[src/rtl/pc_fetch_unit.sv]
// Program counter and instruction fetch unit.
// Single-beat memory handshake with redirect capture and an instruction holding register.
module pc_fetch_unit (
    input  logic        clk,
    input  logic        reset,
    input  logic        run,
    input  logic        pc_load,
    input  logic [1:0]  BS_out,
    input  logic [7:0]  PC_out,
    output logic        imem_req,
    output logic [7:0]  imem_addr,
    input  logic        imem_ack,
    input  logic [15:0] imem_data,
    output logic [15:0] instr,
    output logic        instr_valid,
    input  logic        instr_ready,
    output logic [7:0]  PC_value,
    output logic [7:0]  fetch_pc
);

    typedef enum logic [1:0] {
        IDLE  = 2'd0,
        FETCH = 2'd1,
        HOLD  = 2'd2
    } state_t;

    state_t     state;
    state_t     state_nxt;
    logic [7:0] pc;
    logic [7:0] target;
    logic       pending;
    logic       redirect;

    assign redirect = pc_load && (BS_out != 2'b00);

    always_ff @(posedge clk or posedge reset) begin
        if (reset) begin
            state <= IDLE;
        end else begin
            state <= state_nxt;
        end
    end

    // A redirected or stale response keeps us in FETCH to reissue.
    always_comb begin
        state_nxt = state;
        unique case (state)
            IDLE: begin
                if (run) state_nxt = FETCH;
            end
            FETCH: begin
                if (imem_ack && !redirect && !pending) state_nxt = HOLD;
            end
            HOLD: begin
                if (redirect || instr_ready) begin
                    state_nxt = run ? FETCH : IDLE;
                end
            end
            default: state_nxt = IDLE;
        endcase
    end

    always_comb begin
        imem_req  = 1'b0;
        imem_addr = pc;
        PC_value  = pc;
        if (state == FETCH) imem_req = 1'b1;
    end

    always_ff @(posedge clk or posedge reset) begin
        if (reset) begin
            pc          <= 8'h00;
            target      <= 8'h00;
            pending     <= 1'b0;
            instr       <= 16'h0000;
            instr_valid <= 1'b0;
            fetch_pc    <= 8'h00;
        end else begin
            unique case (state)
                IDLE: begin
                    if (redirect) begin
                        pc          <= PC_out;
                        instr_valid <= 1'b0;
                    end
                end
                FETCH: begin
                    if (imem_ack) begin
                        pending <= 1'b0;
                        if (redirect) begin
                            pc <= PC_out;
                        end else if (pending) begin
                            pc <= target;
                        end else begin
                            instr       <= imem_data;
                            fetch_pc    <= pc;
                            pc          <= pc + 8'd1;
                            instr_valid <= 1'b1;
                        end
                    end else if (redirect) begin
                        // Latest redirect wins while the request is in flight.
                        pending <= 1'b1;
                        target  <= PC_out;
                    end
                end
                HOLD: begin
                    if (redirect) begin
                        pc          <= PC_out;
                        instr_valid <= 1'b0;
                    end else if (instr_ready) begin
                        instr_valid <= 1'b0;
                    end
                end
                default: begin
                end
            endcase
        end
    end

endmodule

[config.mk]
export PLATFORM = asap7
export DESIGN_NAME = pc_fetch_unit
export DESIGN_NICKNAME = d
export VERILOG_FILES = /design/src/rtl/pc_fetch_unit.sv
export SDC_FILE = /design/constraint.sdc
export NUM_CORES = 1
export LEC_CHECK = 0
export ABC_AREA = 1
export BUFFER_PORTS_ARGS = -buffer_cell BUFx2_ASAP7_75t_R
export CORE_UTILIZATION = 49
export CORNER = BC
export CTS_CLUSTER_SIZE = 12
export DETAILED_ROUTE_END_ITERATION = 8
export PLACE_DENSITY = 0.83
export SYNTH_ARGS = -nofsm -noshare
export SYNTH_HDL_FRONTEND = slang
export SYNTH_SLANG_ARGS = --single-unit
[constraint.sdc]
# times in ps, capacitances in fF
create_clock -name clk -period 489 [get_ports clk]
set_input_delay 24.45 -clock clk [delete_from_list [all_inputs] [get_ports clk]]
set_output_delay 24.45 -clock clk [all_outputs]
set_load 10 [all_outputs]
* After elaboration in Yosys (flattened, before gate mapping) *
Index checks and enable logic that the tools add are counted.

cells by class
  bitwise logic cells = 3
  mux-type cells = 20
  $add $sub $neg = 1
  equal/unequal tests = 11
  reductions and logical operators = 18

operators with widths
  cell                 count
  $mux 8               4
  $pmux 8 s2           1
  $ne 2x2->1 const B   7
  $mux 1               10
  $reduce_and 3->1     3
  $add 8x1->8 const B  1
  $mux 2               3
  $pmux 2 s3           1
  $reduce_and 6->1     1
  $reduce_bool 2->1    3
  $reduce_and 4->1     1
  $logic_and 1x1->1    3
  $ne 3x3->1 const B   1
  $not 1->1            3
  $pmux 1 s3           1
  $reduce_bool 3->1    1
  $eq 2x1->1 const B   1
  $eq 2x2->1 const B   1
  $logic_not 1->1      2
  $logic_not 2->1      1
  $ne 2x1->1 const B   1
  $reduce_and 2->1     1
  $reduce_or 2->1      1
  $logic_or 1x1->1     1

word-level totals
  word-level logic and storage cells = 60
  register bits after elaboration = 44
  input port bits = 32
  output and inout bits = 42

* Depth between registers and ports, before layout *
Gate-level depths: netlist of run 1.

  word-level depth = 7
  gate-level depth with buffers = 7

* Least setup slack after synthesis of run 1 *
No wires, ideal clock.

  path kind = reg-to-reg
  from = register state[0]
  to = register instr_valid
  data required time = 474.2 ps
  cell stages (with the launch flop) = 7
  path slack = 301.6 ps
  arrival time = 172.6 ps
  path buffers = 1
  clock period less this slack = 187.4 ps
  library setup time = 14.8 ps
  path through = DFFASRHQNx1 -> NOR2x2 -> NAND2x2 -> OAI21x1 -> BUFx3 -> OAI21x1 -> AO21x2

between the ends
  cells in the longest elaborated chain, start to end = 3

RTL lines
  item                                                       line  source
  from (decl)                                                27    state_t state;
  from (signal assigned)                                     40    state <= state_nxt;
  $eq 2x2->1, or another cell as far along                   79    unique case (state)
  $ne 3x3->1 (no source line), or another cell as far along  --
  $reduce_and 6->1 (no source line)                          --
  to (signal assigned)                                       76    instr_valid <= 1'b0;
  to (signal assigned)                                       83    instr_valid <= 1'b0;
  to (signal assigned)                                       97    instr_valid <= 1'b1;
  to (decl)                                                  15    output logic instr_valid,

Parallel ways exist; a longest one is shown, timed or not.
A chain may end at the register's enable or synchronous reset.

* Worst setup path in the final report of run 1 *
  from = register pending
  to = register fetch_pc[6]

between the ends
  cells in the longest elaborated chain, start to end = 2

RTL lines
  item                               line  source
  from (decl)                        31    logic pending;
  from (signal assigned)             74    pending <= 1'b0;
  from (signal assigned)             88    pending <= 1'b0;
  from (signal assigned)             101   pending <= 1'b1;
  $not 1->1 (no source line)         --
  $reduce_and 4->1 (no source line)  --
  to (signal assigned)               95    fetch_pc <= pc;
  to (decl)                          18    output logic [7:0] fetch_pc

No other way between the ends.

==> flow_summary_export.csv, run 1 <==
group,metric,value,unit
outcome,outcome,"finished clean",
synth,synthMostInstantiatedCell,"DFFASRHQNx1",
timing,slew_headroom,46.29,%
synth,yosys.area_share.simple,17.32,%
routing,route.detailed.drc,0,
worst_setup_path,required,516,ps
cells_and_area,antenna_cells,0,
synth,synth-seq-area-share,48.21,%
synth,synth_top_area_cell,"DFFASRHQNx1",
timing,setup_viol,0,
timing,skew,4.211,ps
global_route,grtUsageTotal,7.753,%
routing,via_count,2489,
cells_and_area,drive_gt1_share,32.45,%
timing,worst_pin_slew,171.9,ps
global_route,grt_overflow,0,
synth,avgSynthCellArea,0.1406,sq um
power_and_ir_drop,powerDensity,22240,nW/um^2
power_and_ir_drop,peakVddDrop,5.430,mV
synth,yosys_warnings,1,
floorplanning,rows,30,
synth,synth_compound_area_share,22.76,%
worst_setup_path,reg2reg_to,"fetch_pc[6]",
cts,cts_root_buffer,"BUFx2",
power_and_ir_drop,finalPower,0.9876,mW
worst_setup_path,ff2ff_path_depth,4,
routing,via_per_inst,5.670,
global_route,grt_pass1_wl,1100,um
cts,clock_path_buffers,2,
worst_setup_path,r2r-start,"pending",
worst_setup_path,slowest_stage,"DFFASRHQNx1",
routing,drt_iter0_markers,32,
worst_hold_path,hold_end,"state[1]",
power_and_ir_drop,p_leak,18.83,nW
routing,post_drt_wl_per_cell,1.485,um
floorplanning,start_util,51.03,%
worst_hold_path,hp-class,"primary input to flop",
synth,synth_comb_area_leader,"compound AO/OA/AOI/OAI gates",
worst_setup_path,slowest_delay,81,ps
worst_setup_path,cp_cell_sequence,"NAND2x1, NOR2x2, NOR2x1, AO21x1",
synth,synth_async_sr_flop_share,100.0,%
worst_setup_path,cp_data_arrival_time,286,ps
cts,cts_sinks,44,
cells_and_area,syn_to_final_growth,28.32,%
routing,drt-pass1-iter-count,3,
floorplanning,die_x,10.40,um
power_and_ir_drop,clkPwrFrac,7.3,%
timing,holdWs,2.786,ps
synth,synthesis.area,34.60,sq um
timing,layout_min_cycle_time,259.5,ps
cells_and_area,nFillCells,374,
floorplanning,core_area,67.80,sq um
power_and_ir_drop,combPwrFrac,62.8,%
worst_setup_path,crit_path_start_kind,"flop",
power_and_ir_drop,pwr-share-seq,29.9,%
timing,slew_violations,0,
cts,insertion_delay,41,ps
cells_and_area,nNetsFinal,410,
synth,synth-xor-area-share,0.9271,%
worst_hold_path,hold_depth,3,
power_and_ir_drop,p_sw_share,54.30,%
synth,yosysTopAreaCellShare,48.21,%
power_and_ir_drop,p_int,0.4513,mW
timing,fin_tns_setup,0,ps
routing,ant_nets,0,
cts,cts.clk_slew.worst_paths,31,ps
cts,cts_tree,"done",
cts,cts_resized,0,
place,portBuffers,73,
cts,cts_made_buffers,5,
place,place_ws,246.0,ps
synth,synth-main-ff-cell,"DFFASRHQNx1",
worst_setup_path,end_kind,"flop",
power_and_ir_drop,power_switching,0.5362,mW
job,cap_viol_max_count,0,
timing,fin_crit_sh,53.06,%
cts,postCtsSetupRepairBufs,0,
synth,yosysUniqueCellTypes,27,
floorplanning,die_h,10.40,um
timing,clock.fmax,3854,MHz
worst_setup_path,cp_max_fo,49,
worst_setup_path,crit_type,"flop to flop",
cts,hold_buffers,25,
worst_hold_path,hp-start,"imem_ack",
synth,yosys.area_share.adder,0,%
floorplanning,fp.dieArea,108.2,sq um
global_route,first_global_vias,2387,
synth,syn_inst,246,
routing,routed_wl,652,um
worst_setup_path,ff2ff_setup_slack,230,ps
global_route,grt_max_degree,50,
synth,ys_top_cells_by_count,"DFFASRHQNx1, NOR2x1, INVx1",
cts,h-tree-depth,2,
timing,rsz0062_at_grt,"false",
timing,hold_viol,0,
place,place_congestion,0.4995,
place,hpwl,488.4,um
floorplanning,io_pins,74,
synth,synth.top_cells.by_area,"DFFASRHQNx1, NOR2x1, AO21x1, OAI21x1, INVx1",
synth,ys_seq_elements,44,
timing,fin_ws,229.5,ps
## how the worst max path moves through the flow
stage	start	slack (ps)	depth (start not counted)	to
detailed placement	pending	246	4	fetch_pc[3]
CTS	pending	238	4	fetch_pc[6]
floorplan	state[0]	302	6	instr_valid
finish	pending	230	4	fetch_pc[6]
global placement	pending	253	4	fetch_pc[5]
global route	pending	218	4	fetch_pc[6]
## cells by family (layout without fill, tap and decap cells)
group           count (synthesis)  count (layout)
xor+xnor                        2               2
compound gates                 76              76
simple gates                   64              64
buf+inv                        59             149
flops                          44              44
other cells                     1              44
## critical path, delay by kind of cell, from the launching register on
family / cells / cell delay (ps)
compound gates: 1 / 15
simple gates: 3 / 125
flops: 1 / 81
## stage by stage
step	instances	utilization (%)	cell area, sq um
2_1_floorplan	289	-	36.48
3_5_place_dp	406	61.74	41.86
6_report	439	65.48	44.40
5_1_grt	439	65.48	44.40
3_3_place_gp	406	61.74	41.86
4_1_cts	439	65.48	44.40
## per-layer routing
metal	share of wire, %	routed length [um]	GRT usage, %
M2	36	232	16.89
M3	49	319	15.28
M4	8.6	56	2.439
M5	6.6	43	3.536
M6	0	0	0
M7	0	0	0
## placed cells by master (no fill, tap or decap), drive strengths merged
cell / n
INV: 44
NOR2: 42
OA21: 3
AND2: 2
XOR2: 2
AO21: 36
TIEHI: 44
NAND2: 14
AND3: 3
OAI21: 22
NOR3: 1
NAND3: 1
AOI211: 1
DFFASRHQN: 44
BUF: 105
AOI21: 13
OR4: 1
OAI22: 1
## layout make-up
| class | count | area, sq um | share of cell area [%] |
|---|---|---|---|
| clock buffers | 6 | 0.5395 | 1.215 |
| clock inverters | 2 | 0.1750 | 0.3941 |
| inverters | 42 | 1.910 | 4.302 |
| multi-input cells | 142 | 14.19 | 31.95 |
| flip-flops and latches | 44 | 16.68 | 37.57 |
| well taps | 60 | 1.750 | 3.941 |
| tie cells | 44 | 1.925 | 4.335 |
| repair buffers | 99 | 7.232 | 16.29 |
## power by group through the flow
stage | Clock [mW] | Sequential [mW] | Combinational [mW]
after detailed placement | 0 | 0.300 | 0.616
final | 0.0722 | 0.295 | 0.620
after floorplan | 0 | 0.288 | 0.541
after CTS | 0.0732 | 0.296 | 0.622
after global routing | 0.0767 | 0.300 | 0.642
after global placement | 0 | 0.299 | 0.610
## flip-flops by register name, indices dropped and copies added, names as in the netlist
signal,count
instr,16
pending,1
instr_valid,1
target,8
PC_value,8
state,2
fetch_pc,8
Power figures use the tool's default switching activity.
==> run 2: changes to the inputs <==
==> constraint.sdc (replaced) <==
# times in ps, capacitances in fF
create_clock -name clk -period 250 [get_ports clk]
set_input_delay 12.5 -clock clk [delete_from_list [all_inputs] [get_ports clk]]
set_output_delay 12.5 -clock clk [all_outputs]
set_load 10 [all_outputs]
==> run 2 against run 1 <==
Die area is the same. Sequential power grew 92%. Via count up 8.0%. Combinational power grew 100%. Cell area increased by 6.6%. First-iteration DRC count rose by 38%. Clock-buffer cell count rose by 2. Sequential share of layout area fell by 2.3 points. Clock power grew to 2.6 times the previous value. Critical endpoint is now fetch_pc[4]. Largest cell class unchanged. Largest power group unchanged. Highest routed layer unchanged.
==> flow_summary_export.csv, run 2 (synthesized netlist as in run 1, its figures left out) <==
group,metric,value,unit
outcome,outcome,"finished clean",
cells_and_area,nNetsFinal,444,
cts,h-tree-depth,2,
routing,via_per_inst,5.683,
global_route,grt_pass1_wl,1120,um
worst_hold_path,hp-class,"primary input to flop",
routing,route.detailed.drc,0,
floorplanning,die_h,10.40,um
timing,slew_headroom,68.94,%
worst_setup_path,crit_path_start_kind,"flop",
routing,ant_nets,0,
worst_setup_path,end_kind,"flop",
floorplanning,die_x,10.40,um
global_route,grt_overflow,0,
worst_setup_path,crit_type,"flop to flop",
routing,routed-wl-m3,340,um
worst_setup_path,cp_max_fo,20,
worst_setup_path,required,277,ps
timing,rsz0062_at_grt,"false",
global_route,first_global_vias,2565,
routing,routed-wl-m4,55,um
floorplanning,start_util,51.03,%
cells_and_area,final_cell_mix,"BUFx2, DFFASRHQNx1, TIEHIx1",
cells_and_area,mostFrequentLayoutCell,"BUFx2",
cts,cts_made_buffers,5,
timing,clock.fmax,4826,MHz
global_route,grtUsageTotal,7.838,%
cells_and_area,antenna_cells,0,
power_and_ir_drop,p_leak,20.96,nW
power_and_ir_drop,finalPower,1.999,mW
floorplanning,core_area,67.80,sq um
place,hpwl,497.4,um
timing,layout_min_cycle_time,207.2,ps
cts,hold_buffers,55,
power_and_ir_drop,peakVddDrop,9.462,mV
worst_setup_path,ff2ff_path_depth,6,
routing,drt-pass1-iter-count,3,
floorplanning,rows,30,
floorplanning,io_pins,74,
timing,setup_viol,0,
floorplanning,fp.dieArea,108.2,sq um
worst_setup_path,cp_data_arrival_time,235,ps
timing,worst_pin_slew,99.38,ps
cells_and_area,design_area,47.34,sq um
timing,fin_tns_setup,0,ps
timing,fin_crit_sh,82.88,%
place,portBuffers,73,
timing,skew,3.437,ps
timing,hold_viol,0,
global_route,grt_max_degree,32,
routing,drt_iter0_markers,44,
place,place_area,42.33,sq um
cts,cts_root_buffer,"BUFx2",
cts,postCtsSetupRepairBufs,0,
worst_hold_path,hold_depth,4,
cts,cts_sinks,44,
cells_and_area,regMostFlops,"instr",
routing,wl_m2,242,um
place,place_congestion,0.5367,
cts,insertion_delay,40,ps
cts,cts_tree,"done",
cells_and_area,largest_reg_flops,16,
timing,slew_violations,0,
power_and_ir_drop,powerDensity,42230,nW/um^2
cts,cts_resized,0,
cts,clock_path_buffers,2,
cells_and_area,syn_to_final_growth,36.83,%
routing,routed_wl,678,um
routing,via_count,2688,
cts,cts.clk_slew.worst_paths,31,ps
cells_and_area,drive_gt1_share,38.01,%
routing,post_drt_wl_per_cell,1.433,um
job,cap_viol_max_count,0,
cells_and_area,nFillCells,349,
-- run 2: cell types whose count changed in the layout (fill, tap and decap cells not counted), sizes merged --
cell,before,now
BUF,105,141
INV,44,42
-- run 2: layer usage --
| metal | global-route usage, % | share of wire, % | vias to the layer above |
|---|---|---|---|
| M1 | - | - | 1050 |
| M2 | 16.85 | 36 | 1442 |
| M3 | 15.85 | 50 | 151 |
| M4 | 2.402 | 8.1 | 45 |
| M5 | 3.344 | 5.8 | 0 |
| M6 | 0 | 0 | 0 |
| M7 | 0 | 0 | - |
-- run 2: final cells by class --
cell class	instances	area, sq um	share of cell area, %
repair buffers	133	9.885	20.88
well taps	60	1.750	3.696
flip-flops and latches	44	16.68	35.23
tie cells	44	1.925	4.065
multi-input cells	142	14.19	29.97
clock buffers	8	1.006	2.125
inverters	42	1.910	4.034
-- run 2: worst paths after layout --
path / from / to / slack (ps)
setup / recovery: state[0] / fetch_pc[4] / 43
setup reg to reg: state[0] / fetch_pc[4] / 43
min in group asynchronous: reset / instr[3] / 9
max in group asynchronous: reset / fetch_pc[4] / 167
hold / removal: imem_data[0] / instr[0] / 4
hold reg to reg: instr_valid / instr_valid / 51
-- run 2: critical path, stage by stage (launching register included) --
cell,delay [ps]
DFFASRHQNx1,56
NOR2x2,24
NAND2x2,20
NOR2x2,34
BUFx6f,29
NOR2x1,10
AO21x1,13
-- run 2: report_power, final --
part / leakage (nW) / switching (mW) / internal (mW)
combinational: 15.1 / 0.854 / 0.394
sequential: 5.08 / 0.113 / 0.453
clock: 0.826 / 0.0865 / 0.0994
total: 21.0 / 1.05 / 0.946
-- run 2: stage by stage --
step	cells	hold slack, ps	util (%)	worst slack, ps
global placement	410	27.36	62.43	57.49
global route	473	3.142	69.83	35.32
detailed placement	410	27.55	62.43	52.53
floorplan	289	15.42	-	62.61
finish	473	4.428	69.83	42.80
CTS	473	4.584	69.83	47.30
==> run 3: changes to the inputs <==
==> constraint.sdc (replaced) <==
# times in ps, capacitances in fF
create_clock -name clk -period 195 [get_ports clk]
set_input_delay 9.75 -clock clk [delete_from_list [all_inputs] [get_ports clk]]
set_output_delay 9.75 -clock clk [all_outputs]
set_load 10 [all_outputs]
==> run 3 against run 2 <==
Clock power is 4% higher. Utilization is 0.065 points higher. Critical path depth did not move. Sequential share of layout area about the same. Largest power group unchanged. Fmax grew 11%. Highest routed layer unchanged. Critical endpoint is now instr[13]. Critical path type unchanged.
==> flow_summary_export.csv, run 3 (synthesized netlist as in run 1, its figures left out) <==
group,metric,value,unit
floorplanning,die_x,10.40,um
floorplanning,fp.dieArea,108.2,sq um
cells_and_area,final_cells,476,
global_route,grt_pass1_wl,1126,um
timing,clock.fmax,5365,MHz
routing,route.detailed.drc,0,
cells_and_area,nFillCells,366,
power_and_ir_drop,p_leak,20.93,nW
cts,insertion_delay,40,ps
cts,h-tree-depth,2,
worst_setup_path,required,223,ps
cts,cts_tree,"done",
global_route,grt_overflow,0,
place,placed_cells,413,
cells_and_area,multiInputGateArea,14.19,sq um
cells_and_area,syn_to_final_growth,36.96,%
worst_setup_path,crit_type,"flop to flop",
worst_setup_path,end_kind,"flop",
worst_setup_path,cp_data_arrival_time,215,ps
timing,setup_viol,0,
cells_and_area,antenna_cells,0,
place,hpwl,493.2,um
cells_and_area,regArea,16.68,sq um
outcome,outcome,"finished clean",
global_route,grt_max_degree,34,
timing,layout_min_cycle_time,186.4,ps
cells_and_area,nNetsFinal,447,
global_route,first_global_vias,2562,
timing,worst_pin_slew,97.07,ps
routing,routed_wl,673,um
timing,hold_viol,0,
power_and_ir_drop,powerDensity,53240,nW/um^2
worst_setup_path,ff2ff_setup_slack,9,ps
floorplanning,die_h,10.40,um
cells_and_area,drive_gt1_share,38.46,%
timing,fin_tns_setup,0,ps
cts,cts_root_buffer,"BUFx2",
worst_setup_path,r2r-start,"state[0]",
worst_setup_path,reg2reg_to,"instr[13]",
floorplanning,rows,30,
timing,slew_violations,0,
routing,ant_nets,0,
cts,cts_sinks,44,
cells_and_area,final_cell_mix,"BUFx2, DFFASRHQNx1, TIEHIx1",
timing,skew,3.754,ps
place,portBuffers,73,
job,cap_viol_max_count,0,
timing,slew_headroom,69.66,%
worst_setup_path,cp_max_fo,33,
floorplanning,start_util,51.03,%
worst_hold_path,hp-class,"primary input to flop",
floorplanning,io_pins,74,
global_route,grtUsageTotal,7.830,%
worst_setup_path,ff2ff_path_depth,6,
worst_setup_path,crit_path_start,"state[0]",
routing,drt_iter0_markers,53,
routing,post_drt_wl_per_cell,1.414,um
cells_and_area,mostFrequentLayoutCell,"BUFx2",
timing,rsz0062_at_grt,"false",
worst_setup_path,crit_path_start_kind,"flop",
power_and_ir_drop,peakVddDrop,12.01,mV
cts,cts_resized,0,
routing,drt-pass1-iter-count,3,
floorplanning,core_area,67.80,sq um
routing,via_count,2700,
routing,via_per_inst,5.672,
place,place_congestion,0.5402,
cts,cts.clk_slew.worst_paths,31,ps
worst_setup_path,cp-endpoint,"instr[13]",
timing,fin_crit_sh,95.58,%
cts,cts_made_buffers,5,
cells_and_area,largest_reg_flops,16,
cts,clock_path_buffers,2,
cells_and_area,regMostFlops,"instr",
run 3: changes by cell type in the layout (fill, tap and decap cells not counted), sizes merged:
cell and delta:
BUF +2, INV +1
run 3: layout make-up:
class | count | share of cell area [%]
Sequential cell | 44 | 35.20
Multi-Input combinational cell | 142 | 29.94
Timing Repair Buffer | 136 | 21.42
Tie cell | 44 | 4.062
Inverter | 42 | 4.031
Tap cell | 60 | 3.692
Clock buffer | 7 | 1.508
Clock inverter | 1 | 0.1538
run 3: repair_timing:
| item | 4_1_cts | 5_1_grt |
|---|---|---|
| hold buffers | 55 | 0 |
| setup endpoints to repair | 0 | 0 |
| setup buffers | 0 | 0 |
| endpoints found under the hold margin | 49 | 0 |
run 3: routing by layer:
layer / part of all wire, % / wire length, um / track usage [%]
M2: 36 / 242 / 17.69
M3: 49 / 329 / 15.20
M4: 9.4 / 63 / 2.550
M5: 5.5 / 37 / 3.075
M6: 0 / 0 / 0
M7: 0 / 0 / 0
run 3: where the power goes:
group	internal, mW	switching (mW)	total, mW
Combinational	0.512	1.10	1.61
Sequential	0.580	0.141	0.722
Clock	0.0838	0.109	0.193
run 3: worst min-delay path by stage:
stage | startpoint | endpoint | slack [ps] | depth (start not counted)
finish | imem_data[8] | instr[8] | 1 | 4
global route | imem_data[12] | instr[12] | 1 | 4
CTS | imem_data[4] | instr[4] | 2 | 4
detailed placement | imem_data[12] | instr[12] | 25 | 2
global placement | imem_data[11] | instr[11] | 25 | 2
floorplan | PC_out[0] | target[0] | 13 | 1
run 3: metrics by stage:
step                      power [mW]  instance area (sq um)  util (%)  setup WS [ps]  hold WS, ps
after floorplan                2.080                  36.48         -          7.608        12.67
after global placement         2.303                  42.59     62.82          24.25        24.52
final                          2.523                  47.39     69.89          8.612        1.307
after detailed placement       2.316                  42.59     62.82          18.52        24.60
after CTS                      2.530                  47.39     69.89          12.79        1.665
after global routing           2.601                  47.39     69.89          4.824        1.299
run 3: worst max-delay path: stages, from the launching register on:
cell and delay [ps]:
DFFASRHQNx1 57, NOR2x2 25, NAND2x2 21, NOR2x2 13, BUFx6f 25, NOR2x1 12, AO21x1 13
